This design was run with a modified .lib file in place of the original IHP SG13G2 PDK's. Gate delays, capacitances and power were changed (see the excerpt below), so these are not the results of the original IHP SG13G2. The PDK's .lef, .gds and wire RC files are unchanged.

$ cat config.mk
export PLATFORM = ihp-sg13g2
export DESIGN_NAME = recirc_lane_arbiter_flat
export DESIGN_NICKNAME = d
export VERILOG_FILES = /design/src/rtl/recirc_lane_arbiter_if.sv /design/src/rtl/recirc_lane_arbiter.sv /design/src/flat_wrapper.sv
export SDC_FILE = /design/constraint.sdc
export NUM_CORES = 1
export LEC_CHECK = 0
export BUFFER_PORTS_ARGS = -buffer_cell sg13g2_buf_2
export CAP_MARGIN = 20
export CORE_ASPECT_RATIO = 0.8
export CORE_UTILIZATION = 45
export CTS_BUF_LIST = sg13g2_buf_2 sg13g2_buf_4 sg13g2_buf_8
export DETAILED_ROUTE_END_ITERATION = 10
export LIB_FILES = /design/modified/sg13g2_stdcell_typ_1p20V_25C.lib
export PLACE_DENSITY = 0.72
export SLEW_MARGIN = 20
export SYNTH_ARGS = -nofsm -noshare
export SYNTH_HDL_FRONTEND = slang
export SYNTH_SLANG_ARGS = --single-unit
$ cat constraint.sdc
create_clock -name clk -period 2.35 [get_ports clk]
set_input_delay 0.235 -clock clk [delete_from_list [all_inputs] [get_ports clk]]
set_output_delay 0.235 -clock clk [all_outputs]
set_load 0.05 [all_outputs]
$ cat src/rtl/recirc_lane_arbiter_if.sv
// Lane-side and downstream-side signals of the recirculation arbiter.
// The master modport drives lanes/config, the slave is the arbiter.
interface recirc_lane_arbiter_if #(
  parameter int DATA_WIDTH = 8,
  parameter int CNT_WIDTH  = 4
);
  logic                  init;
  logic [CNT_WIDTH-1:0]  umbral_alto_in;
  logic [CNT_WIDTH-1:0]  umbral_bajo_in;
  logic [3:0]            fifo_empty;
  logic [DATA_WIDTH-1:0] lane_data0;
  logic [DATA_WIDTH-1:0] lane_data1;
  logic [DATA_WIDTH-1:0] lane_data2;
  logic [DATA_WIDTH-1:0] lane_data3;
  logic [CNT_WIDTH-1:0]  out_fifo_count;
  logic [3:0]            pop;
  logic [DATA_WIDTH-1:0] data_out;
  logic                  valid_out;
  logic                  active_out;
  logic                  idle_out;
  logic [4:0]            state;

  modport master (
    output init, umbral_alto_in, umbral_bajo_in,
    output fifo_empty, out_fifo_count,
    output lane_data0, lane_data1, lane_data2, lane_data3,
    input  pop, data_out, valid_out,
    input  active_out, idle_out, state
  );

  modport slave (
    input  init, umbral_alto_in, umbral_bajo_in,
    input  fifo_empty, out_fifo_count,
    input  lane_data0, lane_data1, lane_data2, lane_data3,
    output pop, data_out, valid_out,
    output active_out, idle_out, state
  );
endinterface

$ cat src/rtl/recirc_lane_arbiter.sv
// Round-robin pop scheduler for four lane FIFOs onto one recirc path,
// with high/low occupancy hysteresis on the downstream FIFO.
module recirc_lane_arbiter #(
  parameter int DATA_WIDTH = 8,
  parameter int CNT_WIDTH  = 4,
  parameter logic [CNT_WIDTH-1:0] HIGH_DEF = 12,
  parameter logic [CNT_WIDTH-1:0] LOW_DEF  = 4
) (
  input logic clk,
  input logic reset_L,
  recirc_lane_arbiter_if.slave bus
);

  typedef enum logic [4:0] {
    S_RESET  = 5'b00001,
    S_INIT   = 5'b00010,
    S_IDLE   = 5'b00100,
    S_ACTIVE = 5'b01000,
    S_PAUSE  = 5'b10000
  } state_t;

  state_t                st;
  logic [CNT_WIDTH-1:0]  alto;
  logic [CNT_WIDTH-1:0]  bajo;
  logic [1:0]            ptr;
  logic [1:0]            tag;
  logic                  pend;
  logic [DATA_WIDTH-1:0] dout;
  logic                  valid;

  logic                  any;
  logic                  hi;
  logic                  lo;
  logic [3:0]            gnt;
  logic [1:0]            glane;
  logic                  found;
  logic [1:0]            cand;
  logic [DATA_WIDTH-1:0] lane_mux;

  assign any = ~&bus.fifo_empty;
  assign hi  = bus.out_fifo_count >= alto;
  assign lo  = bus.out_fifo_count <= bajo;

  // Search starts one past the last granted lane; offset 4 wraps to ptr.
  always_comb begin
    gnt   = '0;
    glane = ptr;
    found = 1'b0;
    cand  = ptr;
    for (int k = 1; k <= 4; k++) begin
      cand = ptr + 2'(k);
      if (!found && !bus.fifo_empty[cand]) begin
        found = 1'b1;
        glane = cand;
      end
    end
    if (st == S_ACTIVE && !hi && found)
      gnt[glane] = 1'b1;
  end

  always_comb begin
    lane_mux = bus.lane_data0;
    unique case (tag)
      2'd0: lane_mux = bus.lane_data0;
      2'd1: lane_mux = bus.lane_data1;
      2'd2: lane_mux = bus.lane_data2;
      2'd3: lane_mux = bus.lane_data3;
      default: lane_mux = bus.lane_data0;
    endcase
  end

  always_ff @(posedge clk or negedge reset_L) begin
    if (!reset_L) begin
      st    <= S_RESET;
      alto  <= HIGH_DEF;
      bajo  <= LOW_DEF;
      ptr   <= 2'd3;
      tag   <= 2'd0;
      pend  <= 1'b0;
      dout  <= '0;
      valid <= 1'b0;
    end else begin
      // Issued pops always drain, whatever the FSM does next.
      pend  <= |gnt;
      valid <= pend;
      if (|gnt) begin
        tag <= glane;
        ptr <= glane;
      end
      if (pend)
        dout <= lane_mux;
      unique case (st)
        S_RESET: st <= S_INIT;
        S_INIT: begin
          if (bus.init) begin
            alto <= bus.umbral_alto_in;
            bajo <= bus.umbral_bajo_in;
          end else begin
            st <= S_IDLE;
          end
        end
        S_IDLE: begin
          if (bus.init)
            st <= S_INIT;
          else if (any && !hi)
            st <= S_ACTIVE;
        end
        S_ACTIVE: begin
          if (hi)
            st <= S_PAUSE;
          else if (!any)
            st <= S_IDLE;
        end
        S_PAUSE: begin
          if (lo)
            st <= any ? S_ACTIVE : S_IDLE;
        end
        default: st <= S_RESET;
      endcase
    end
  end

  assign bus.pop        = gnt;
  assign bus.data_out   = dout;
  assign bus.valid_out  = valid;
  assign bus.active_out = (st == S_ACTIVE);
  assign bus.idle_out   = (st == S_IDLE);
  assign bus.state      = st;

endmodule

$ cat src/flat_wrapper.sv
// flat-port wrapper written by rule: the top's interface ports become plain ports
module recirc_lane_arbiter_flat 
#(
  parameter int DATA_WIDTH = 8,
  parameter int CNT_WIDTH  = 4,
  parameter logic [CNT_WIDTH-1:0] HIGH_DEF = 12,
  parameter logic [CNT_WIDTH-1:0] LOW_DEF  = 4
)
  (clk, reset_L, bus_init, bus_umbral_alto_in, bus_umbral_bajo_in, bus_fifo_empty, bus_out_fifo_count, bus_lane_data0, bus_lane_data1, bus_lane_data2, bus_lane_data3, bus_pop, bus_data_out, bus_valid_out, bus_active_out, bus_idle_out, bus_state);
  recirc_lane_arbiter_if #(.DATA_WIDTH(DATA_WIDTH), .CNT_WIDTH(CNT_WIDTH)) bus_i ();
  input logic clk;
  input logic reset_L;
  input wire logic [$bits(bus_i.init)-1:0] bus_init;
  input wire logic [$bits(bus_i.umbral_alto_in)-1:0] bus_umbral_alto_in;
  input wire logic [$bits(bus_i.umbral_bajo_in)-1:0] bus_umbral_bajo_in;
  input wire logic [$bits(bus_i.fifo_empty)-1:0] bus_fifo_empty;
  input wire logic [$bits(bus_i.out_fifo_count)-1:0] bus_out_fifo_count;
  input wire logic [$bits(bus_i.lane_data0)-1:0] bus_lane_data0;
  input wire logic [$bits(bus_i.lane_data1)-1:0] bus_lane_data1;
  input wire logic [$bits(bus_i.lane_data2)-1:0] bus_lane_data2;
  input wire logic [$bits(bus_i.lane_data3)-1:0] bus_lane_data3;
  output wire logic [$bits(bus_i.pop)-1:0] bus_pop;
  output wire logic [$bits(bus_i.data_out)-1:0] bus_data_out;
  output wire logic [$bits(bus_i.valid_out)-1:0] bus_valid_out;
  output wire logic [$bits(bus_i.active_out)-1:0] bus_active_out;
  output wire logic [$bits(bus_i.idle_out)-1:0] bus_idle_out;
  output wire logic [$bits(bus_i.state)-1:0] bus_state;
  assign bus_i.init = bus_init;
  assign bus_i.umbral_alto_in = bus_umbral_alto_in;
  assign bus_i.umbral_bajo_in = bus_umbral_bajo_in;
  assign bus_i.fifo_empty = bus_fifo_empty;
  assign bus_i.out_fifo_count = bus_out_fifo_count;
  assign bus_i.lane_data0 = bus_lane_data0;
  assign bus_i.lane_data1 = bus_lane_data1;
  assign bus_i.lane_data2 = bus_lane_data2;
  assign bus_i.lane_data3 = bus_lane_data3;
  assign bus_pop = bus_i.pop;
  assign bus_data_out = bus_i.data_out;
  assign bus_valid_out = bus_i.valid_out;
  assign bus_active_out = bus_i.active_out;
  assign bus_idle_out = bus_i.idle_out;
  assign bus_state = bus_i.state;
  recirc_lane_arbiter #(.DATA_WIDTH(DATA_WIDTH), .CNT_WIDTH(CNT_WIDTH), .HIGH_DEF(HIGH_DEF), .LOW_DEF(LOW_DEF)) u_core (.clk(clk), .reset_L(reset_L), .bus(bus_i));
endmodule
$ cat ihp-sg13g2_excerpts/config.mk
# From ihp-sg13g2/config.mk (excerpt)
# A value set with ?= is a default, which the design's own settings replace.
export DONT_USE_CELLS += \
sg13g2_lgcp_1 \
sg13g2_sighold \
sg13g2_slgcp_1 \
sg13g2_dfrbp_2
export MIN_ROUTING_LAYER    ?= Metal2
export MAX_ROUTING_LAYER    ?= Metal5
$ cat ihp-sg13g2_excerpts/tech.lef
# From ihp-sg13g2/lef/sg13g2_tech.lef (excerpt)
LAYER Metal1
  TYPE ROUTING ;
  DIRECTION HORIZONTAL ;
  PITCH 0.42 ;
  WIDTH 0.16 ;
END Metal1
LAYER Metal2
  TYPE ROUTING ;
  DIRECTION VERTICAL ;
  PITCH 0.48 ;
  WIDTH 0.20 ;
END Metal2
LAYER Metal3
  TYPE ROUTING ;
  DIRECTION HORIZONTAL ;
  PITCH 0.42 ;
  WIDTH 0.20 ;
END Metal3
LAYER Metal4
  TYPE ROUTING ;
  DIRECTION VERTICAL ;
  PITCH 0.48 ;
  WIDTH 0.20 ;
END Metal4
LAYER Metal5
  TYPE ROUTING ;
  DIRECTION HORIZONTAL ;
  PITCH 0.42 ;
  WIDTH 0.20 ;
END Metal5
# From ihp-sg13g2/lef/sg13g2_stdcell.lef (excerpt)
SITE CoreSite
  CLASS CORE ;
  SIZE 0.48 BY 3.78 ;
END CoreSite
$ cat ihp-sg13g2_excerpts/setRC.tcl
# From ihp-sg13g2/setRC.tcl (excerpt)
# kohm/um and pF/um, for estimates until the routed wires are extracted.
set_layer_rc -layer Metal2 -resistance 2.53519E-03 -capacitance 1.69121E-04
set_layer_rc -layer Metal3 -resistance 1.54329E-03 -capacitance 1.82832E-04
set_layer_rc -layer Metal4 -resistance 6.31424E-04 -capacitance 1.66454E-04
set_layer_rc -layer Metal5 -resistance 6.84051E-04 -capacitance 8.57431E-05
set_wire_rc -signal -resistance 2.07259E-03 -capacitance 1.73072E-04
set_wire_rc -clock -resistance 2.48603E-03 -capacitance 1.44812E-04
$ cat ihp-sg13g2_excerpts/modified/cells.lib
/* Modified .lib (not the original IHP SG13G2 values) */
/* Excerpt of the modified library that the flow read. It holds, for a selection of cell families,
   the type with the most total area after synthesis of the first run. It also covers part of the
   worst setup path after layout of the first run. Some of that path's arcs have their delay table,
   with only the index points near the path's slews and loads. Where several tables fit an arc's
   edges, the slowest sets its delay; tables that set no delay on this path are left out. The other
   tables are samples, cut to their first index points. Everything else is left out. */
/* /design/modified/sg13g2_stdcell_typ_1p20V_25C.lib (modified) */
library (sg13g2_stdcell_typ_1p20V_25C) {
  delay_model : table_lookup;
  capacitive_load_unit (1,pf);
  leakage_power_unit : "1pW";
  time_unit : "1ns";
  voltage_unit : "1V";
  nom_voltage : 1.2;
  power_lut_template (POWER_7x7ds1) {
    variable_1 : input_transition_time;
    variable_2 : total_output_net_capacitance;
  }
  lu_table_template (TIMING_DELAY_7x7ds1) {
    variable_1 : input_net_transition;
    variable_2 : total_output_net_capacitance;
  }
  power_lut_template (passive_POWER_7x1ds1) {
    variable_1 : input_transition_time;
  }
  cell (sg13g2_a21oi_1) {
    area : 9.072;
    cell_leakage_power : 100.74;
    pin (Y) {
      direction : "output";
      function : "!((A1*A2)+B1)";
    }
    pin (A1) {
      direction : "input";
      capacitance : 0.00247141;
      rise_capacitance : 0.00244845;
      fall_capacitance : 0.00249437;
    }
    pin (A2) {
      direction : "input";
      capacitance : 0.00250058;
      rise_capacitance : 0.00253857;
      fall_capacitance : 0.00246259;
    }
    pin (B1) {
      direction : "input";
      capacitance : 0.0023602;
      rise_capacitance : 0.00241802;
      fall_capacitance : 0.00230239;
    }
  }
  cell (sg13g2_a221oi_1) {
    area : 14.5152;
    pin (Y) {
      direction : "output";
      function : "!((A1*A2)+(B1*B2)+C1)";
      timing () {
        related_pin : "A2";
        timing_sense : negative_unate;
        timing_type : combinational;
        when : "(A1 * B1 * !B2 * !C1)";
        cell_rise (TIMING_DELAY_7x7ds1) {
          index_1 ("0.0186, 0.0966, 0.174");
          index_2 ("0.001, 0.0234");
          values ( \
            "0.128111, 0.343741", \
            "0.160799, 0.377787", \
            "0.183006, 0.40308" \
          );
        }
      }
    }
    pin (A1) {
      direction : "input";
      capacitance : 0.00243257;
      rise_capacitance : 0.00241182;
      fall_capacitance : 0.00245332;
    }
    pin (A2) {
      direction : "input";
      capacitance : 0.00246203;
      rise_capacitance : 0.00250162;
      fall_capacitance : 0.00242244;
    }
    pin (B1) {
      direction : "input";
      capacitance : 0.00239811;
      rise_capacitance : 0.00239129;
      fall_capacitance : 0.00240494;
    }
    pin (B2) {
      direction : "input";
      capacitance : 0.00247688;
      rise_capacitance : 0.0025299;
      fall_capacitance : 0.00242387;
    }
    pin (C1) {
      direction : "input";
      capacitance : 0.00234184;
      rise_capacitance : 0.00240536;
      fall_capacitance : 0.00227831;
    }
  }
  cell (sg13g2_and2_1) {
    area : 9.072;
    pin (X) {
      direction : "output";
      function : "(A*B)";
      timing () {
        related_pin : "B";
        timing_sense : positive_unate;
        timing_type : combinational;
        cell_rise (TIMING_DELAY_7x7ds1) {
          index_1 ("0.0186, 0.0966, 0.174");
          index_2 ("0.001, 0.0234");
          values ( \
            "0.08362, 0.164854", \
            "0.120103, 0.202269", \
            "0.144975, 0.228554" \
          );
        }
      }
    }
    pin (A) {
      direction : "input";
      capacitance : 0.00172894;
      rise_capacitance : 0.00173017;
      fall_capacitance : 0.0017277;
    }
    pin (B) {
      direction : "input";
      capacitance : 0.00172456;
      rise_capacitance : 0.00176086;
      fall_capacitance : 0.00168826;
    }
  }
  cell (sg13g2_and3_1) {
    area : 12.7008;
    cell_leakage_power : 123.196;
    pin (X) {
      direction : "output";
      function : "(A*B*C)";
    }
    pin (A) {
      direction : "input";
      capacitance : 0.00172429;
      rise_capacitance : 0.00171945;
      fall_capacitance : 0.00172912;
    }
    pin (B) {
      direction : "input";
      capacitance : 0.0017098;
      rise_capacitance : 0.00173844;
      fall_capacitance : 0.00168116;
    }
    pin (C) {
      direction : "input";
      capacitance : 0.00171529;
      rise_capacitance : 0.00175209;
      fall_capacitance : 0.00167848;
    }
  }
  cell (sg13g2_buf_1) {
    area : 7.2576;
    cell_leakage_power : 177.61;
    pin (X) {
      direction : "output";
      function : "A";
    }
    pin (A) {
      direction : "input";
      capacitance : 0.00165227;
      rise_capacitance : 0.00167369;
      fall_capacitance : 0.00163086;
    }
  }
  cell (sg13g2_buf_2) {
    area : 9.072;
    pin (X) {
      direction : "output";
      function : "A";
      timing () {
        related_pin : "A";
        timing_sense : positive_unate;
        timing_type : combinational;
        cell_rise (TIMING_DELAY_7x7ds1) {
          index_1 ("0.0186, 0.0966, 0.174");
          index_2 ("0.001, 0.0468, 0.078");
          values ( \
            "0.0493401, 0.111058, 0.149571", \
            "0.0822874, 0.144956, 0.183427", \
            "0.103605, 0.167578, 0.206107" \
          );
        }
      }
    }
    pin (A) {
      direction : "input";
      capacitance : 0.00191206;
      rise_capacitance : 0.00194399;
      fall_capacitance : 0.00188013;
    }
  }
  cell (sg13g2_dfrbpq_1) {
    area : 48.9888;
    cell_leakage_power : 479.885;
    pin (Q) {
      direction : "output";
      function : "IQ";
      timing () {
        related_pin : "CLK";
        timing_sense : non_unate;
        timing_type : rising_edge;
        cell_rise (TIMING_DELAY_7x7ds1) {
          index_1 ("0.0186, 0.0966");
          index_2 ("0.001, 0.0234");
          values ( \
            "0.159438, 0.225987", \
            "0.197761, 0.264896" \
          );
        }
      }
    }
    pin (CLK) {
      direction : "input";
      capacitance : 0.00254811;
      rise_capacitance : 0.0027318;
      fall_capacitance : 0.00233379;
      internal_power () {
        rise_power (passive_POWER_7x1ds1) {
          index_1 ("0.0186, 0.0966, 0.174");
          values ( \
            "0.00596527, 0.00575667, 0.00577093" \
          );
        }
      }
    }
    pin (D) {
      direction : "input";
      capacitance : 0.00130605;
      rise_capacitance : 0.00129677;
      fall_capacitance : 0.00131534;
    }
    pin (RESET_B) {
      direction : "input";
      capacitance : 0.00467973;
      rise_capacitance : 0.00468886;
      fall_capacitance : 0.00467211;
    }
    ff (IQ,IQN) {
      clear : "RESET_B'";
      clocked_on : "CLK";
      next_state : "D";
    }
  }
  cell (sg13g2_inv_1) {
    area : 5.4432;
    cell_leakage_power : 86.9444;
    pin (Y) {
      direction : "output";
      function : "!(A)";
      timing () {
        related_pin : "A";
        timing_sense : negative_unate;
        timing_type : combinational;
        cell_rise (TIMING_DELAY_7x7ds1) {
          index_1 ("0.0186, 0.0966");
          index_2 ("0.001, 0.0234");
          values ( \
            "0.0197421, 0.081501", \
            "0.0382401, 0.122284" \
          );
        }
      }
    }
    pin (A) {
      direction : "input";
      capacitance : 0.00275275;
      rise_capacitance : 0.00280243;
      fall_capacitance : 0.00270308;
    }
  }
  cell (sg13g2_mux4_1) {
    area : 38.1024;
    cell_leakage_power : 641.665;
    pin (X) {
      direction : "output";
      function : "(A0*(!S0*!S1))+(A1*(S0*!S1))+(A2*(!S0*S1))+(A3*(S0*S1))";
      timing () {
        related_pin : "A0";
        timing_sense : positive_unate;
        timing_type : combinational;
        cell_rise (TIMING_DELAY_7x7ds1) {
          index_1 ("0.0186, 0.0966");
          index_2 ("0.001, 0.0234, 0.039");
          values ( \
            "0.133368, 0.21066, 0.254278", \
            "0.165333, 0.242755, 0.28639" \
          );
        }
      }
      internal_power () {
        related_pin : "S1";
        rise_power (POWER_7x7ds1) {
          index_1 ("0.0186, 0.0966");
          index_2 ("0.001, 0.0234, 0.039");
          values ( \
            "0.00394133, 0.00409991, 0.00412413", \
            "0.00409683, 0.0042889, 0.00430152" \
          );
        }
      }
    }
    pin (A0) {
      direction : "input";
      capacitance : 0.00186421;
      rise_capacitance : 0.00189334;
      fall_capacitance : 0.00183508;
    }
    pin (A1) {
      direction : "input";
      capacitance : 0.00184903;
      rise_capacitance : 0.00187637;
      fall_capacitance : 0.00182169;
    }
    pin (A2) {
      direction : "input";
      capacitance : 0.0018633;
      rise_capacitance : 0.00189128;
      fall_capacitance : 0.00183533;
    }
    pin (A3) {
      direction : "input";
      capacitance : 0.00190468;
      rise_capacitance : 0.00193187;
      fall_capacitance : 0.00187749;
    }
    pin (S0) {
      direction : "input";
      capacitance : 0.00552668;
      rise_capacitance : 0.00658654;
      fall_capacitance : 0.00446682;
    }
    pin (S1) {
      direction : "input";
      capacitance : 0.00336209;
      rise_capacitance : 0.00339911;
      fall_capacitance : 0.00332508;
    }
  }
  cell (sg13g2_nand2b_1) {
    area : 9.072;
    cell_leakage_power : 155.628;
    pin (Y) {
      direction : "output";
      function : "!(!A_N*B)";
    }
    pin (A_N) {
      direction : "input";
      capacitance : 0.00179374;
      rise_capacitance : 0.00181768;
      fall_capacitance : 0.00176981;
    }
    pin (B) {
      direction : "input";
      capacitance : 0.0024203;
      rise_capacitance : 0.00251497;
      fall_capacitance : 0.00232563;
    }
  }
  cell (sg13g2_nand3b_1) {
    area : 12.7008;
    pin (Y) {
      direction : "output";
      function : "!(!A_N*B*C)";
      timing () {
        related_pin : "C";
        timing_sense : negative_unate;
        timing_type : combinational;
        cell_fall (TIMING_DELAY_7x7ds1) {
          index_1 ("0.0186, 0.0966");
          index_2 ("0.001, 0.0234");
          values ( \
            "0.0427666, 0.139381", \
            "0.0605074, 0.161135" \
          );
        }
      }
    }
    pin (A_N) {
      direction : "input";
      capacitance : 0.00177805;
      rise_capacitance : 0.00180202;
      fall_capacitance : 0.00175407;
    }
    pin (B) {
      direction : "input";
      capacitance : 0.00237847;
      rise_capacitance : 0.00246303;
      fall_capacitance : 0.0022939;
    }
    pin (C) {
      direction : "input";
      capacitance : 0.00239187;
      rise_capacitance : 0.00248892;
      fall_capacitance : 0.00229482;
    }
  }
  cell (sg13g2_nor2_1) {
    area : 7.2576;
    cell_leakage_power : 113.605;
    pin (Y) {
      direction : "output";
      function : "!(A+B)";
    }
    pin (A) {
      direction : "input";
      capacitance : 0.0022197;
      rise_capacitance : 0.00219889;
      fall_capacitance : 0.0022405;
    }
    pin (B) {
      direction : "input";
      capacitance : 0.00213091;
      rise_capacitance : 0.00218472;
      fall_capacitance : 0.0020771;
    }
  }
  cell (sg13g2_nor2_2) {
    area : 10.8864;
    pin (Y) {
      direction : "output";
      function : "!(A+B)";
      timing () {
        related_pin : "A";
        timing_sense : negative_unate;
        timing_type : combinational;
        cell_rise (TIMING_DELAY_7x7ds1) {
          index_1 ("0.0966, 0.174, 0.3294, 0.6408");
          index_2 ("0.001, 0.0234");
          values ( \
            "0.040146, 0.0876147", \
            "0.0477379, 0.102867", \
            "0.0567304, 0.127029", \
            "0.0662746, 0.162338" \
          );
        }
      }
    }
    pin (A) {
      direction : "input";
      capacitance : 0.00423642;
      rise_capacitance : 0.00420305;
      fall_capacitance : 0.0042698;
    }
    pin (B) {
      direction : "input";
      capacitance : 0.00409115;
      rise_capacitance : 0.00419832;
      fall_capacitance : 0.00398398;
    }
  }
  cell (sg13g2_o21ai_1) {
    area : 9.072;
    cell_leakage_power : 174.763;
    pin (Y) {
      direction : "output";
      function : "!((A1+A2)*B1)";
      timing () {
        related_pin : "A1";
        timing_sense : negative_unate;
        timing_type : combinational;
        cell_rise (TIMING_DELAY_7x7ds1) {
          index_1 ("0.0186, 0.0966, 0.174");
          index_2 ("0.001, 0.0234");
          values ( \
            "0.0574837, 0.192319", \
            "0.0819995, 0.220188", \
            "0.0979402, 0.244038" \
          );
        }
      }
      internal_power () {
        related_pin : "B1";
        rise_power (POWER_7x7ds1) {
          index_1 ("0.0186, 0.0966");
          index_2 ("0.001, 0.0234, 0.039");
          values ( \
            "0.00150174, 0.00195714, 0.00195038", \
            "0.00136574, 0.00174785, 0.0017824" \
          );
        }
      }
    }
    pin (A1) {
      direction : "input";
      capacitance : 0.00279839;
      rise_capacitance : 0.00287527;
      fall_capacitance : 0.0027215;
    }
    pin (A2) {
      direction : "input";
      capacitance : 0.0027727;
      rise_capacitance : 0.00292786;
      fall_capacitance : 0.00261754;
    }
    pin (B1) {
      direction : "input";
      capacitance : 0.00266399;
      rise_capacitance : 0.00273868;
      fall_capacitance : 0.0025893;
    }
  }
  cell (sg13g2_or2_1) {
    area : 9.072;
    cell_leakage_power : 103.406;
    pin (X) {
      direction : "output";
      function : "(A+B)";
      timing () {
        related_pin : "A";
        timing_sense : positive_unate;
        timing_type : combinational;
        cell_rise (TIMING_DELAY_7x7ds1) {
          index_1 ("0.0186, 0.0966, 0.174");
          index_2 ("0.001, 0.0234");
          values ( \
            "0.054112, 0.117447", \
            "0.0897892, 0.153627", \
            "0.112797, 0.177469" \
          );
        }
      }
    }
    pin (A) {
      direction : "input";
      capacitance : 0.001975;
      rise_capacitance : 0.00196744;
      fall_capacitance : 0.00198255;
    }
    pin (B) {
      direction : "input";
      capacitance : 0.0018377;
      rise_capacitance : 0.00187917;
      fall_capacitance : 0.00179622;
    }
  }
  cell (sg13g2_xnor2_1) {
    area : 14.5152;
    cell_leakage_power : 149.971;
    pin (Y) {
      direction : "output";
      function : "!(A^B)";
      timing () {
        related_pin : "A";
        timing_sense : non_unate;
        timing_type : combinational;
        cell_rise (TIMING_DELAY_7x7ds1) {
          index_1 ("0.0186, 0.0966, 0.174");
          index_2 ("0.001, 0.0234, 0.039");
          values ( \
            "0.0364454, 0.124898, 0.185152", \
            "0.0548983, 0.146451, 0.206949", \
            "0.0663616, 0.165066, 0.226087" \
          );
        }
      }
    }
    pin (A) {
      direction : "input";
      capacitance : 0.00528448;
      rise_capacitance : 0.00531568;
      fall_capacitance : 0.00525328;
    }
    pin (B) {
      direction : "input";
      capacitance : 0.00478301;
      rise_capacitance : 0.00480303;
      fall_capacitance : 0.00476299;
    }
  }
}
# results with the modified .lib
### Word-level counts from Yosys, hierarchy flattened

Index checks and enable logic that the tools add are counted.
Widths: inputs -> output; s select.

* register bits: 27
* input bits: 51
* logic and storage cells: 78

* $add $sub $neg: 3
* magnitude comparators: 8
* eq/ne operators: 12
* muxes and demuxes: 28
* reductions and logical operators: 19

Operators by type and width (number)
* $pmux 8 s4: 1
* $mux 5: 6
* $pmux 5 s5: 1
* $lt 2x3->1 const B: 5
* $mux 1: 9
* $bmux 1 s2: 4
* $mux 2: 4
* $mux 4: 2
* $reduce_and 4->1: 2
* $logic_and 1x1->1: 7
* $logic_not 1->1: 7
* $eq 5x1->1 const B: 1
* $eq 5x2->1 const B: 1
* $eq 5x3->1 const B: 1
* $eq 5x4->1 const B: 1
* $eq 5x5->1 const B: 1
* $add 2x2->2 const B: 2
* $eq 2x2->1 const B: 2
* $ge 4x4->1: 1
* $le 4x4->1: 1
* $reduce_or 4->1: 1
* $ne 3x1->1 const B: 1
* $ne 3x2->1 const B: 1
* $add 2x1->2 const B: 1
* other kinds (7): 7

### Longest topological paths before layout

Gate-level depths: netlist of the first run.

* word-level depth: 18
* mapped depth: 8

### Least setup slack after synthesis of the first run

OpenSTA, ideal clock, no wires.

* path kind: register to output
* from: reg u_core.st[1], in the netlist u_core.bus.state[1]
* to: out bus_pop[0]
* arrival time: 1.260 ns
* data required time: 2.115 ns
* slack: 0.855 ns
* stages on the path, launching flop included: 8
* cell sequence: dfrbpq_1 -> buf_2 -> nor2b_1 -> and3_1 -> buf_1 -> nand3_1 -> buf_4 -> nor3_1

* longest elaborated chain between the ends: 4

Ends and longest elaborated chain
* from (decl): RTL line recirc_lane_arbiter.sv:22 `state_t st;`
* from (signal assigned): RTL line recirc_lane_arbiter.sv:116 `st <= any ? S_ACTIVE : S_IDLE;`
* $eq 5x4->1
* named net bus_active_out: RTL line flat_wrapper.sv:25 `output wire logic [$bits(bus_i.active_out)-1:0] bus_active_out;`
* $logic_and 1x1->1 (2 in a row): RTL line recirc_lane_arbiter.sv:57 `if (st == S_ACTIVE && !hi && found)`
* $mux 4: RTL line recirc_lane_arbiter.sv:57
* to (decl): RTL line flat_wrapper.sv:22 `output wire logic [$bits(bus_i.pop)-1:0] bus_pop;`

The timed path passes the listed nets, and every way through them passes these cells.

### Worst setup path after layout of the first run

* from: reg u_core.alto[1]
* to: out bus_pop[1]

* longest elaborated chain between the ends: 5

Ends and longest elaborated chain
* from (decl): RTL line recirc_lane_arbiter.sv:23 `logic [CNT_WIDTH-1:0] alto;`
* from (signal assigned): RTL line recirc_lane_arbiter.sv:96 `alto <= bus.umbral_alto_in;`
* $ge 4x4->1: RTL line recirc_lane_arbiter.sv:41 `assign hi = bus.out_fifo_count >= alto;`
* $logic_not 1->1: RTL line recirc_lane_arbiter.sv:57
* $logic_and 1x1->1 (2 in a row): RTL line recirc_lane_arbiter.sv:57
* $mux 4: RTL line recirc_lane_arbiter.sv:57

Every way passes these cells.

### The excerpt's cells in the synthesized netlist of the first run

Instances and area
* dfrbpq_1: number 27, area of all instances 1322.7 um^2
* mux4_1: number 8, area of all instances 304.8 um^2
* o21ai_1: number 10, area of all instances 90.7 um^2
* nor2_1: number 12, area of all instances 87.1 um^2
* inv_1: number 13, area of all instances 70.8 um^2
* a21oi_1: number 7, area of all instances 63.5 um^2
* nand2b_1: number 6, area of all instances 54.4 um^2
* and3_1: number 4, area of all instances 50.8 um^2
* buf_1: number 7, area of all instances 50.8 um^2
* a221oi_1: number 3, area of all instances 43.5 um^2
* and2_1: number 4, area of all instances 36.3 um^2
* xnor2_1: number 1, area of all instances 14.5 um^2
* nand3b_1: number 1, area of all instances 12.7 um^2
* nor2_2: number 1, area of all instances 10.9 um^2
* buf_2: number 1, area of all instances 9.1 um^2
* or2_1: number 1, area of all instances 9.1 um^2
* types not in the excerpt (12): number 49, area of all instances 600.5 um^2
* total: number 155, area of all instances 2832.2 um^2

### Cell delays on the worst setup path of the routed design of the first run

Loads are pin plus wire capacitance. Wire resistance can move a delay away from a plain table lookup.

* path kind: register to output
* clock arrival at the launching flip-flop: 0.1612 ns

Arc by arc
* dfrbpq_1: timing arc CLK->Q, transitions rise->rise, wire delay to the input 0.0000 ns, input slew 0.0386 ns, fanout 3, load 0.0092 pF, arc delay 0.1936 ns
* nand2b_1: timing arc A_N->Y, transitions rise->rise, wire delay to the input 0.0000 ns, input slew 0.0480 ns, fanout 1, load 0.0047 pF, arc delay 0.0535 ns
* nand3b_1: timing arc C->Y, transitions rise->fall, wire delay to the input 0.0000 ns, input slew 0.0239 ns, fanout 1, load 0.0050 pF, arc delay 0.0611 ns
* a221oi_1: timing arc A2->Y, transitions fall->rise, wire delay to the input 0.0000 ns, input slew 0.0489 ns, fanout 4, load 0.0188 pF, arc delay 0.3124 ns
* nand3_1: timing arc B->Y, transitions rise->fall, wire delay to the input 0.0004 ns, input slew 0.3134 ns, fanout 8, load 0.0274 pF, arc delay 0.2334 ns
* nor2_2: timing arc A->Y, transitions fall->rise, wire delay to the input 0.0006 ns, input slew 0.1902 ns, fanout 2, load 0.0055 pF, arc delay 0.0601 ns
* and2_1: timing arc B->X, transitions rise->rise, wire delay to the input 0.0000 ns, input slew 0.0374 ns, fanout 1, load 0.0026 pF, arc delay 0.0982 ns
* buf_2: timing arc A->X, transitions rise->rise, wire delay to the input 0.0000 ns, input slew 0.0306 ns, fanout 1, load 0.0529 pF, arc delay 0.1233 ns

* arrival time: 1.2988 ns
* data required time: 2.1150 ns
* slack: 0.8162 ns

# results with the modified .lib
==> results of run 1 <==
[cell families (layout without fill, tap and decap cells)]
group           count (synthesis)  count (layout)  share of synthesized area
mux                            21              21                      0.192
buf+inv                        23              97                     0.0596
flops                          27              27                      0.467
compound gates                 27              27                     0.0993
simple gates                   55              55                      0.172
xor+xnor                        2               2                     0.0103
[flip-flops by register name, indices dropped and copies added (netlist names)]
name	cells
u_core.pend	1
u_core.bus.valid_out	1
u_core.bus.state	5
u_core.ptr	2
u_core.tag	2
u_core.alto	4
u_core.bus.data_out	8
u_core.bajo	4
[per-stage QoR]
step | util | power (W) | cells | setup slack, ps | hold WS, ps
2_1_floorplan | - | 0.000773 | 155 | 855 | 193
3_3_place_gp | 0.570 | 0.000860 | 223 | 929 | 197
3_5_place_dp | 0.570 | 0.000868 | 223 | 898 | 199
4_1_cts | 0.583 | 0.00101 | 229 | 808 | 196
5_1_grt | 0.583 | 0.00108 | 229 | 649 | 191
6_report | 0.583 | 0.00100 | 229 | 816 | 200
[final cells by class]
cell class	count	share of cell area
clock buffer	5	0.0207
inverter	13	0.0202
sequential	27	0.377
timing repair buffer	78	0.198
multi-input combinational	105	0.383
clock inverter	1	0.00155
[critical path: stages (launching register included)]
cell	delay, ps
dfrbpq_1	190
nand2b_1	50
nand3b_1	60
a221oi_1	310
nand3_1	230
nor2_2	60
and2_1	100
buf_2	120
[layer usage]
metal	GRT usage	routed length, um	up-vias
Metal1	-	-	719
Metal5	0	0	-
Metal3	0.104	2730	8
Metal4	0	34	0
Metal2	0.159	3020	572
[power by group through the flow]
stage / clock [W] / sequential (W) / combinational (W)
floorplan: 0 / 0.000517 / 0.000256
global placement: 0 / 0.000492 / 0.000368
detailed placement: 0 / 0.000492 / 0.000376
CTS: 0.000143 / 0.000488 / 0.000379
global route: 0.000160 / 0.000502 / 0.000422
finish: 0.000139 / 0.000487 / 0.000375
[synth_stat cells, types with 3 or more instances]
| master | n | area share |
|---|---|---|
| a21o_1 | 4 | 0.018 |
| a21oi_1 | 7 | 0.022 |
| a221oi_1 | 3 | 0.015 |
| a22oi_1 | 3 | 0.011 |
| and2_1 | 4 | 0.013 |
| and3_1 | 4 | 0.018 |
| buf_1 | 7 | 0.018 |
| dfrbpq_1 | 27 | 0.47 |
| inv_1 | 13 | 0.025 |
| mux2_1 | 12 | 0.077 |
| mux4_1 | 8 | 0.11 |
| nand2_1 | 6 | 0.015 |
| nand2b_1 | 6 | 0.019 |
| nand3_1 | 6 | 0.019 |
| nor2_1 | 12 | 0.031 |
| nor2b_1 | 6 | 0.019 |
| nor3_1 | 7 | 0.022 |
| o21ai_1 | 10 | 0.032 |
[final timing paths]
path	end	cells after the start	startpoint	slack [ps]
worst max-delay path	bus_pop[1]	7	u_core.alto[1]	820
worst min-delay path	u_core.alto[2]	2	bus_umbral_alto_in[2]	200
worst max register to register	u_core.ptr[1]	5	u_core.alto[1]	1210
worst min register to register	u_core.bus.valid_out	0	u_core.pend	210
max in group asynchronous	u_core.bajo[0]	3	reset_L	1610
min in group asynchronous	u_core.bajo[2]	1	reset_L	310
==> qor.yml, run 1 <==
die_w_um: 124
critPathKind: "reg2out"
clkPwrFrac: 0.139
synth_nets: 206
max_freq_mhz: 652
switching_share: 0.366
drv_fanout: 0
fin_setup_tns_ps: 0
outcome: "complete, no violations"
globalRouteOverflowTotal: 0
hold_viol: 0
worstMarginPinSlew_ps: 313
dpl_cell_area_sq_um: 3430
clock_sinks: 27
final_max_slew_viol_count: 0
port_buffers: 70
seq_area_sq_um: 1320
area_growth_pct: 23.8
synthCells: 155
clockBufferDepth: 2
yosys.cell_types.count: 28
synth-seq-cells: 27
crit_fanout: 8
num_vias: 1299
detail_route.iter0.violations: 55
die-area_sq_um: 13100
comb_power_share: 0.375
finalSetupViolCount: 0
coreArea_sq_um: 6010
mostFrequentLayoutCell: "buf_2"
ys_seq_area_frac: 0.467
grt_max_degree: 9
wl_mm: 5.78
synth-main-ff-cell: "dfrbpq_1"
design_area_sq_um: 3510
path_clk_slew_ps: 40
multi_input_area_sq_um: 1340
gp_congestion: 0.583
htreeDepth: 2
ir_drop_uv: 1470
ant_nets: 0
cts_buffers: 5
diodes: 0
cts-resized-gates: 0
mostFrequentLayoutCells: "buf_2 (70), dfrbpq_1 (27), inv_1 (14)"
intPower_w: 0.000635
nWellTaps: 0
cts_tree: "built"
initial_core_util: 0.471
p_seq_frac: 0.486
clock_latency_ps: 170
cp-end-kind: "output pin"
cts-root-buf: "buf_4"
finalNetCount: 281
start_kind: "flop"
cp_data_required_time_ps: 2120
hpwlAfterDp_mm: 4.77
drive_above_1_share: 0.336
power_density_nw_per_um2: 286
grt_pass1_vias: 1454
drc: 0
cp.arrival_ps: 1300
fill_cells: 328
hold_class: "in2reg"
grt_usage: 0.0636
holdBufCountCts: 0
slew_headroom: 0.875
io-pin-count: 71
switching_power_w: 0.000366
antenna_found_initial: 0
leakagePower_nw: 197
die_y_um: 106
first_pass_iters: 4
via_per_inst: 5.67
cap_viol_max_count: 0
min_period_ps: 1530
rows: 18
synth_area_sq_um: 2830
synthesis.area_per_instance_sq_um: 18.3
post-route-period-util: 0.653
grt_pass1_wl_mm: 9.19
rsz0062_at_grt: "no"
ys_warn_count: 1
skew_ps: 5.77
wl_per_cell_um: 25.2
post-cts-setup-buffer-count: 0
Note: power is estimated with default switching activity, not from simulation.
==> inputs of run 2 (changes only) <==
PLACE_DENSITY = 0.75   (was 0.72)
clock period = 1.38 ns   (was 2.35 ns; I/O delays follow)
# results with the modified .lib
==> run 2 against run 1 <==
Register-to-register slack lost 900 ps. Worst hold slack lost 110 ps. Wire length grew 4.5%. Combinational power grew 72%. Global-route usage is essentially flat. Cell count grew 2.6%. Die area is the same. Via count grew 4.2%. Setup slack lost 690 ps. Sequential share of layout area shrank 0.56 points. Clock skew shrank 2.1 ps. Clock-buffer cell count is the same. Critical endpoint unchanged.
==> qor.yml, run 2 (synthesis gave the netlist of run 1 again) <==
outcome: "complete, no violations"
via_per_inst: 5.76
wl_per_cell_um: 25.7
die_y_um: 106
gp_congestion: 0.596
post-route-period-util: 0.910
hpwlAfterDp_mm: 5.03
cts_tree: "built"
rsz0062_at_grt: "no"
cp.arrival_ps: 1120
largest_register_ffs: 8
wl_mm: 6.04
coreArea_sq_um: 6010
clockBufferDepth: 2
io-pin-count: 71
min_period_ps: 1260
globalRouteOverflowTotal: 0
clock_sinks: 27
drive_above_1_share: 0.336
clock_latency_ps: 170
worstMarginPinSlew_ps: 329
slew_headroom: 0.869
whs_ps: 93.4
finalSetupViolCount: 0
power_w: 0.00172
antenna_found_initial: 0
mostFrequentLayoutCell: "buf_2"
hold_viol: 0
wl_metal2_mm: 2.92
skew_ps: 3.67
drv_fanout: 0
wl_metal3_mm: 2.98
rows: 18
cts_buffers: 5
initial_core_util: 0.471
layout.cells.non_filler: 235
max_freq_mhz: 796
ir_drop_uv: 3260
diodes: 0
holdBufCountCts: 0
drc: 0
grt_pass1_vias: 1461
leakagePower_nw: 192
grt_pass1_wl_mm: 9.21
placed_cells: 226
die-area_sq_um: 13100
wl_metal4_um: 152
finalNetCount: 287
cts-root-buf: "buf_4"
detail_route.iter0.violations: 50
die_w_um: 124
cp_data_required_time_ps: 1240
multi_input_area_sq_um: 1350
final_max_slew_viol_count: 0
port_buffers: 70
fill_cells: 329
grt_usage: 0.0637
path_clk_slew_ps: 40
crit_fanout: 8
nWellTaps: 0
num_vias: 1354
final_util: 0.592
area_growth_pct: 25.6
first_pass_iters: 5
cap_viol_max_count: 0
mostFrequentLayoutCells: "buf_2 (71), dfrbpq_1 (27), inv_1 (14)"
grt_max_degree: 9
hold_class: "in2reg"
start_kind: "flop"
fin_setup_tns_ps: 0
cp-end-kind: "output pin"
ant_nets: 0
power_density_nw_per_um2: 484
seq_area_sq_um: 1320
critPathKind: "reg2out"
htreeDepth: 2
==> run 2: cell count changes in the layout (fill, tap and decap cells not counted), sizes merged <==
cell	previous run	this run
buf	83	89
==> run 2: power breakdown <==
part / internal (W) / switching (W)
Clock: 0.0000847 / 0.000150
Combinational: 0.000272 / 0.000374
Sequential: 0.000728 / 0.000112
Total: 0.00109 / 0.000637
==> run 2: repair_timing <==
| item | 4_1_cts | 5_1_grt |
|---|---|---|
| resized for setup | 0 | 0 |
| endpoints found under the setup margin | 0 | 3 |
| setup buffers | 0 | 3 |
| endpoints found under the hold margin | 0 | 0 |
==> run 2: cell type report <==
| type | instances | share of cell area |
|---|---|---|
| Clock buffer | 5 | 0.0204 |
| Multi-Input combinational cell | 105 | 0.379 |
| Inverter | 13 | 0.0199 |
| Clock inverter | 1 | 0.00153 |
| Timing Repair Buffer | 84 | 0.208 |
| Sequential cell | 27 | 0.372 |
==> run 2: final timing paths <==
| kind | depth (start not counted) | to | startpoint | slack [ps] |
|---|---|---|---|---|
| max in group asynchronous | 3 | u_core.bajo[1] | reset_L | 850 |
| setup reg to reg | 5 | u_core.alto[0] | u_core.bus.state[4] | 310 |
| hold reg to reg | 0 | u_core.bus.valid_out | u_core.pend | 210 |
| hold / removal | 2 | u_core.alto[2] | bus_umbral_alto_in[2] | 90 |
| setup / recovery | 7 | bus_pop[1] | u_core.bus.state[0] | 120 |
| min in group asynchronous | 2 | u_core.ptr[0] | reset_L | 320 |
==> run 2: worst max-delay path, cell delays in order (launching register included) <==
cell and delay [ps]:
dfrbpq_1 250, nor2b_1 100, and3_1 200, nand3_1 60, buf_2 90, nor2_2 40, and2_1 100, buf_2 120
==> run 2: layer usage <==
layer   track usage  up-vias  part of all wire
Metal1            -      735                 -
Metal5            0        -                 0
Metal3        0.108       25              0.49
Metal2        0.153      594              0.48
Metal4     0.000754        0             0.025
==> run 2: stage by stage <==
| step | setup slack (ps) | cell area [sq um] |
|---|---|---|
| after floorplan | 16.1 | 2840 |
| after global routing | 19.5 | 3560 |
| after detailed placement | 257 | 3460 |
| after global placement | 300 | 3460 |
| final | 124 | 3560 |
| after CTS | 85.9 | 3530 |
==> inputs of run 3 (changes only) <==
ABC_AREA = 1   (was not set)
CORE_UTILIZATION = 47   (was 45)
CTS_CLUSTER_SIZE = 5   (was not set)
PLACE_DENSITY = 0.76   (was 0.75)
# results with the modified .lib
==> run 3 against run 2 <==
Highest routed layer unchanged. Fmax is 0.99% higher. Global-route usage is 0.12 points lower. Clock power is 2% lower. Non-clock buffer count is 6 lower. Cell count is 34% higher. Largest power group is now combinational logic. Clock-buffer cell count stayed put. First-iteration DRC count is 28% higher. Synthesized cell count is 52% higher.
==> qor.yml, run 3 <==
grt_busiest_layer: "Metal2"
clock_sinks: 27
rows: 19
max_freq_mhz: 804
synthCells: 236
outcome: "complete, no violations"
critPathKind: "reg2out"
worstMarginPinSlew_ps: 201
die_w_um: 127
coreArea_sq_um: 6550
die-area_sq_um: 13700
path_clk_slew_ps: 40
synthesis.area_per_instance_sq_um: 13.4
fin_setup_tns_ps: 0
fill_cells: 372
htreeDepth: 2
rsz0062_at_grt: "no"
mostFrequentLayoutCell: "buf_2"
placed_cells: 310
cts_buffers: 5
ys_warn_count: 1
p_seq_frac: 0.377
hold_viol: 0
crit_fanout: 8
largest_register_ffs: 8
metal4_usage: 0
synth_mux_area_frac: 0.0403
via_per_inst: 5.34
drv_fanout: 0
antenna_found_initial: 0
grt_pass1_vias: 1655
cp_data_required_time_ps: 1240
hpwlAfterDp_mm: 5.33
synth-main-ff-cell: "dfrbpq_1"
synth-seq-cells: 27
detail_route.iter0.violations: 64
post-cts-setup-buffer-count: 0
clock_latency_ps: 160
initial_core_util: 0.482
min_period_ps: 1240
wl_per_cell_um: 20.1
start_kind: "flop"
post-route-period-util: 0.901
globalRouteOverflowTotal: 0
comb_power_share: 0.529
synth_most_common_cell: "nand2_1"
leakagePower_nw: 210
switching_share: 0.464
clkPwrFrac: 0.094
hold_class: "in2reg"
diodes: 0
ir_drop_uv: 7520
layout.cells.non_filler: 316
min_path_cells: 2
synth_nets: 287
num_vias: 1688
cp-end-kind: "output pin"
ant_nets: 0
drc: 0
yosysTopAreaCellShare: 0.419
finalSetupViolCount: 0
clockBufferDepth: 2
synth_comb_area_leader: "simple AND/OR/NAND/NOR gates"
fin_ws_ps: 136
ys_seq_area_frac: 0.419
reg2reg_depth: 12
slew_headroom: 0.920
cts_tree: "built"
gp_congestion: 0.473
yosys.area_share.simple: 0.369
io-pin-count: 71
cp.arrival_ps: 1110
dp_slack_ps: 225
reg2reg_from: "u_core.ptr[0]"
r2r-end: "u_core.tag[1]"
holdBufCountCts: 0
intPower_w: 0.00132
mostFrequentLayoutCells: "buf_2 (71), nand2_1 (49), nor2_1 (45)"
rrSetupSlack_ps: 370
port_buffers: 70
synth_compound_area_frac: 0.0643
gr-usage-metal3: 0.115
yosys-top-cells-count: "nand2_1 (49), nor2_1 (45), dfrbpq_1 (27)"
min_to: "u_core.alto[2]"
final_util: 0.587
final_max_slew_viol_count: 0
grt_usage: 0.0625
wl_mm: 6.35
synth_xor_area_frac: 0.0184
whs_ps: 95.9
finalNetCount: 368
switching_power_w: 0.00115
synth_area_leaders: "dfrbpq_1 (42%), nand2_1 (11%), nor2_1 (10%), inv_1 (4.5%), mux2_1 (4.0%)"
first_pass_iters: 4
drive_above_1_share: 0.307
power_density_nw_per_um2: 643
grt_max_degree: 9
cap_viol_max_count: 0
die_y_um: 108
synth_area_sq_um: 3160
area_growth_pct: 21.9
yosysTopAreaCell: "dfrbpq_1"
skew_ps: 6.61
min-delay-start: "bus_umbral_alto_in[2]"
cts-root-buf: "buf_4"
nWellTaps: 0
yosys.cell_types.count: 28
grtUsagemetal2: 0.137
grt_pass1_wl_mm: 9.88
[run 3: cell types whose count changed in the layout (fill, tap and decap cells not counted), sizes merged, moves of 3 or more]
cell    delta
mux2       -6
buf        -6
nand4      +6
and3       -4
nand2b     -3
a21oi      -3
nor3       +4
a21o       -3
mux4       -8
inv       +19
nand2     +47
a221oi     -3
nor2      +40
[run 3: per-layer routing]
layer	up-vias	wire [um]
Metal5	-	0
Metal4	0	49
Metal3	13	3320
Metal2	746	2980
Metal1	929	-
[run 3: final cells by class]
cell class / count / area [sq um] / share of cell area
timing repair buffer: 78 / 695 / 0.181
sequential: 27 / 1320 / 0.345
inverter: 32 / 196 / 0.0510
multi-input combinational: 173 / 1550 / 0.403
clock inverter: 1 / 5.44 / 0.00142
clock buffer: 5 / 72.6 / 0.0189
[run 3: cells by family after synthesis]
group / count (synthesis)
muxes: 7
buffers and inverters: 36
xor gates and xnor gates: 4
AOI/OAI and AO/OA: 21
and+or+nand+nor: 141
DFF: 27
[run 3: critical path, stage by stage (launching register included)]
cell      delay, ps
dfrbpq_2        230
buf_2           120
xor2_1           80
nor2_1           30
nor2_2           60
nor2_2           30
nor2_1           40
nand2b_1         50
nand3_1          60
nor2_2           40
inv_2            40
nor2_2           30
buf_2           120
[run 3: power groups by stage]
stage                     Combinational (W)  Sequential, W  Clock, W
after floorplan                    0.000835        0.00111         0
after global placement              0.00129       0.000930         0
after detailed placement            0.00130       0.000936         0
after CTS                           0.00131       0.000933  0.000244
after global routing                0.00148       0.000967  0.000271
final                               0.00131       0.000932  0.000231
[run 3: stage by stage]
step / cell area (sq um) / power, W
2_1_floorplan: 3160 / 0.00195
3_3_place_gp: 3760 / 0.00222
3_5_place_dp: 3760 / 0.00224
4_1_cts: 3840 / 0.00249
5_1_grt: 3840 / 0.00272
6_report: 3840 / 0.00247
[run 3: how the worst max path moves through the flow]
stage	cells past startpoint	startpoint	end	slack, ps
2_1_floorplan	6	u_core.bus.state[1]	bus_pop[2]	330
3_3_place_gp	12	u_core.ptr[0]	bus_pop[0]	280
3_5_place_dp	12	u_core.ptr[0]	bus_pop[0]	220
4_1_cts	12	u_core.ptr[0]	bus_pop[0]	30
5_1_grt	12	u_core.ptr[0]	bus_pop[1]	2
6_report	12	u_core.ptr[0]	bus_pop[0]	140
[run 3: repair_timing]
action                                 CTS  global route
endpoints found under the hold margin    0             0
setup endpoints to repair                0             4
gates resized for setup                  0             2
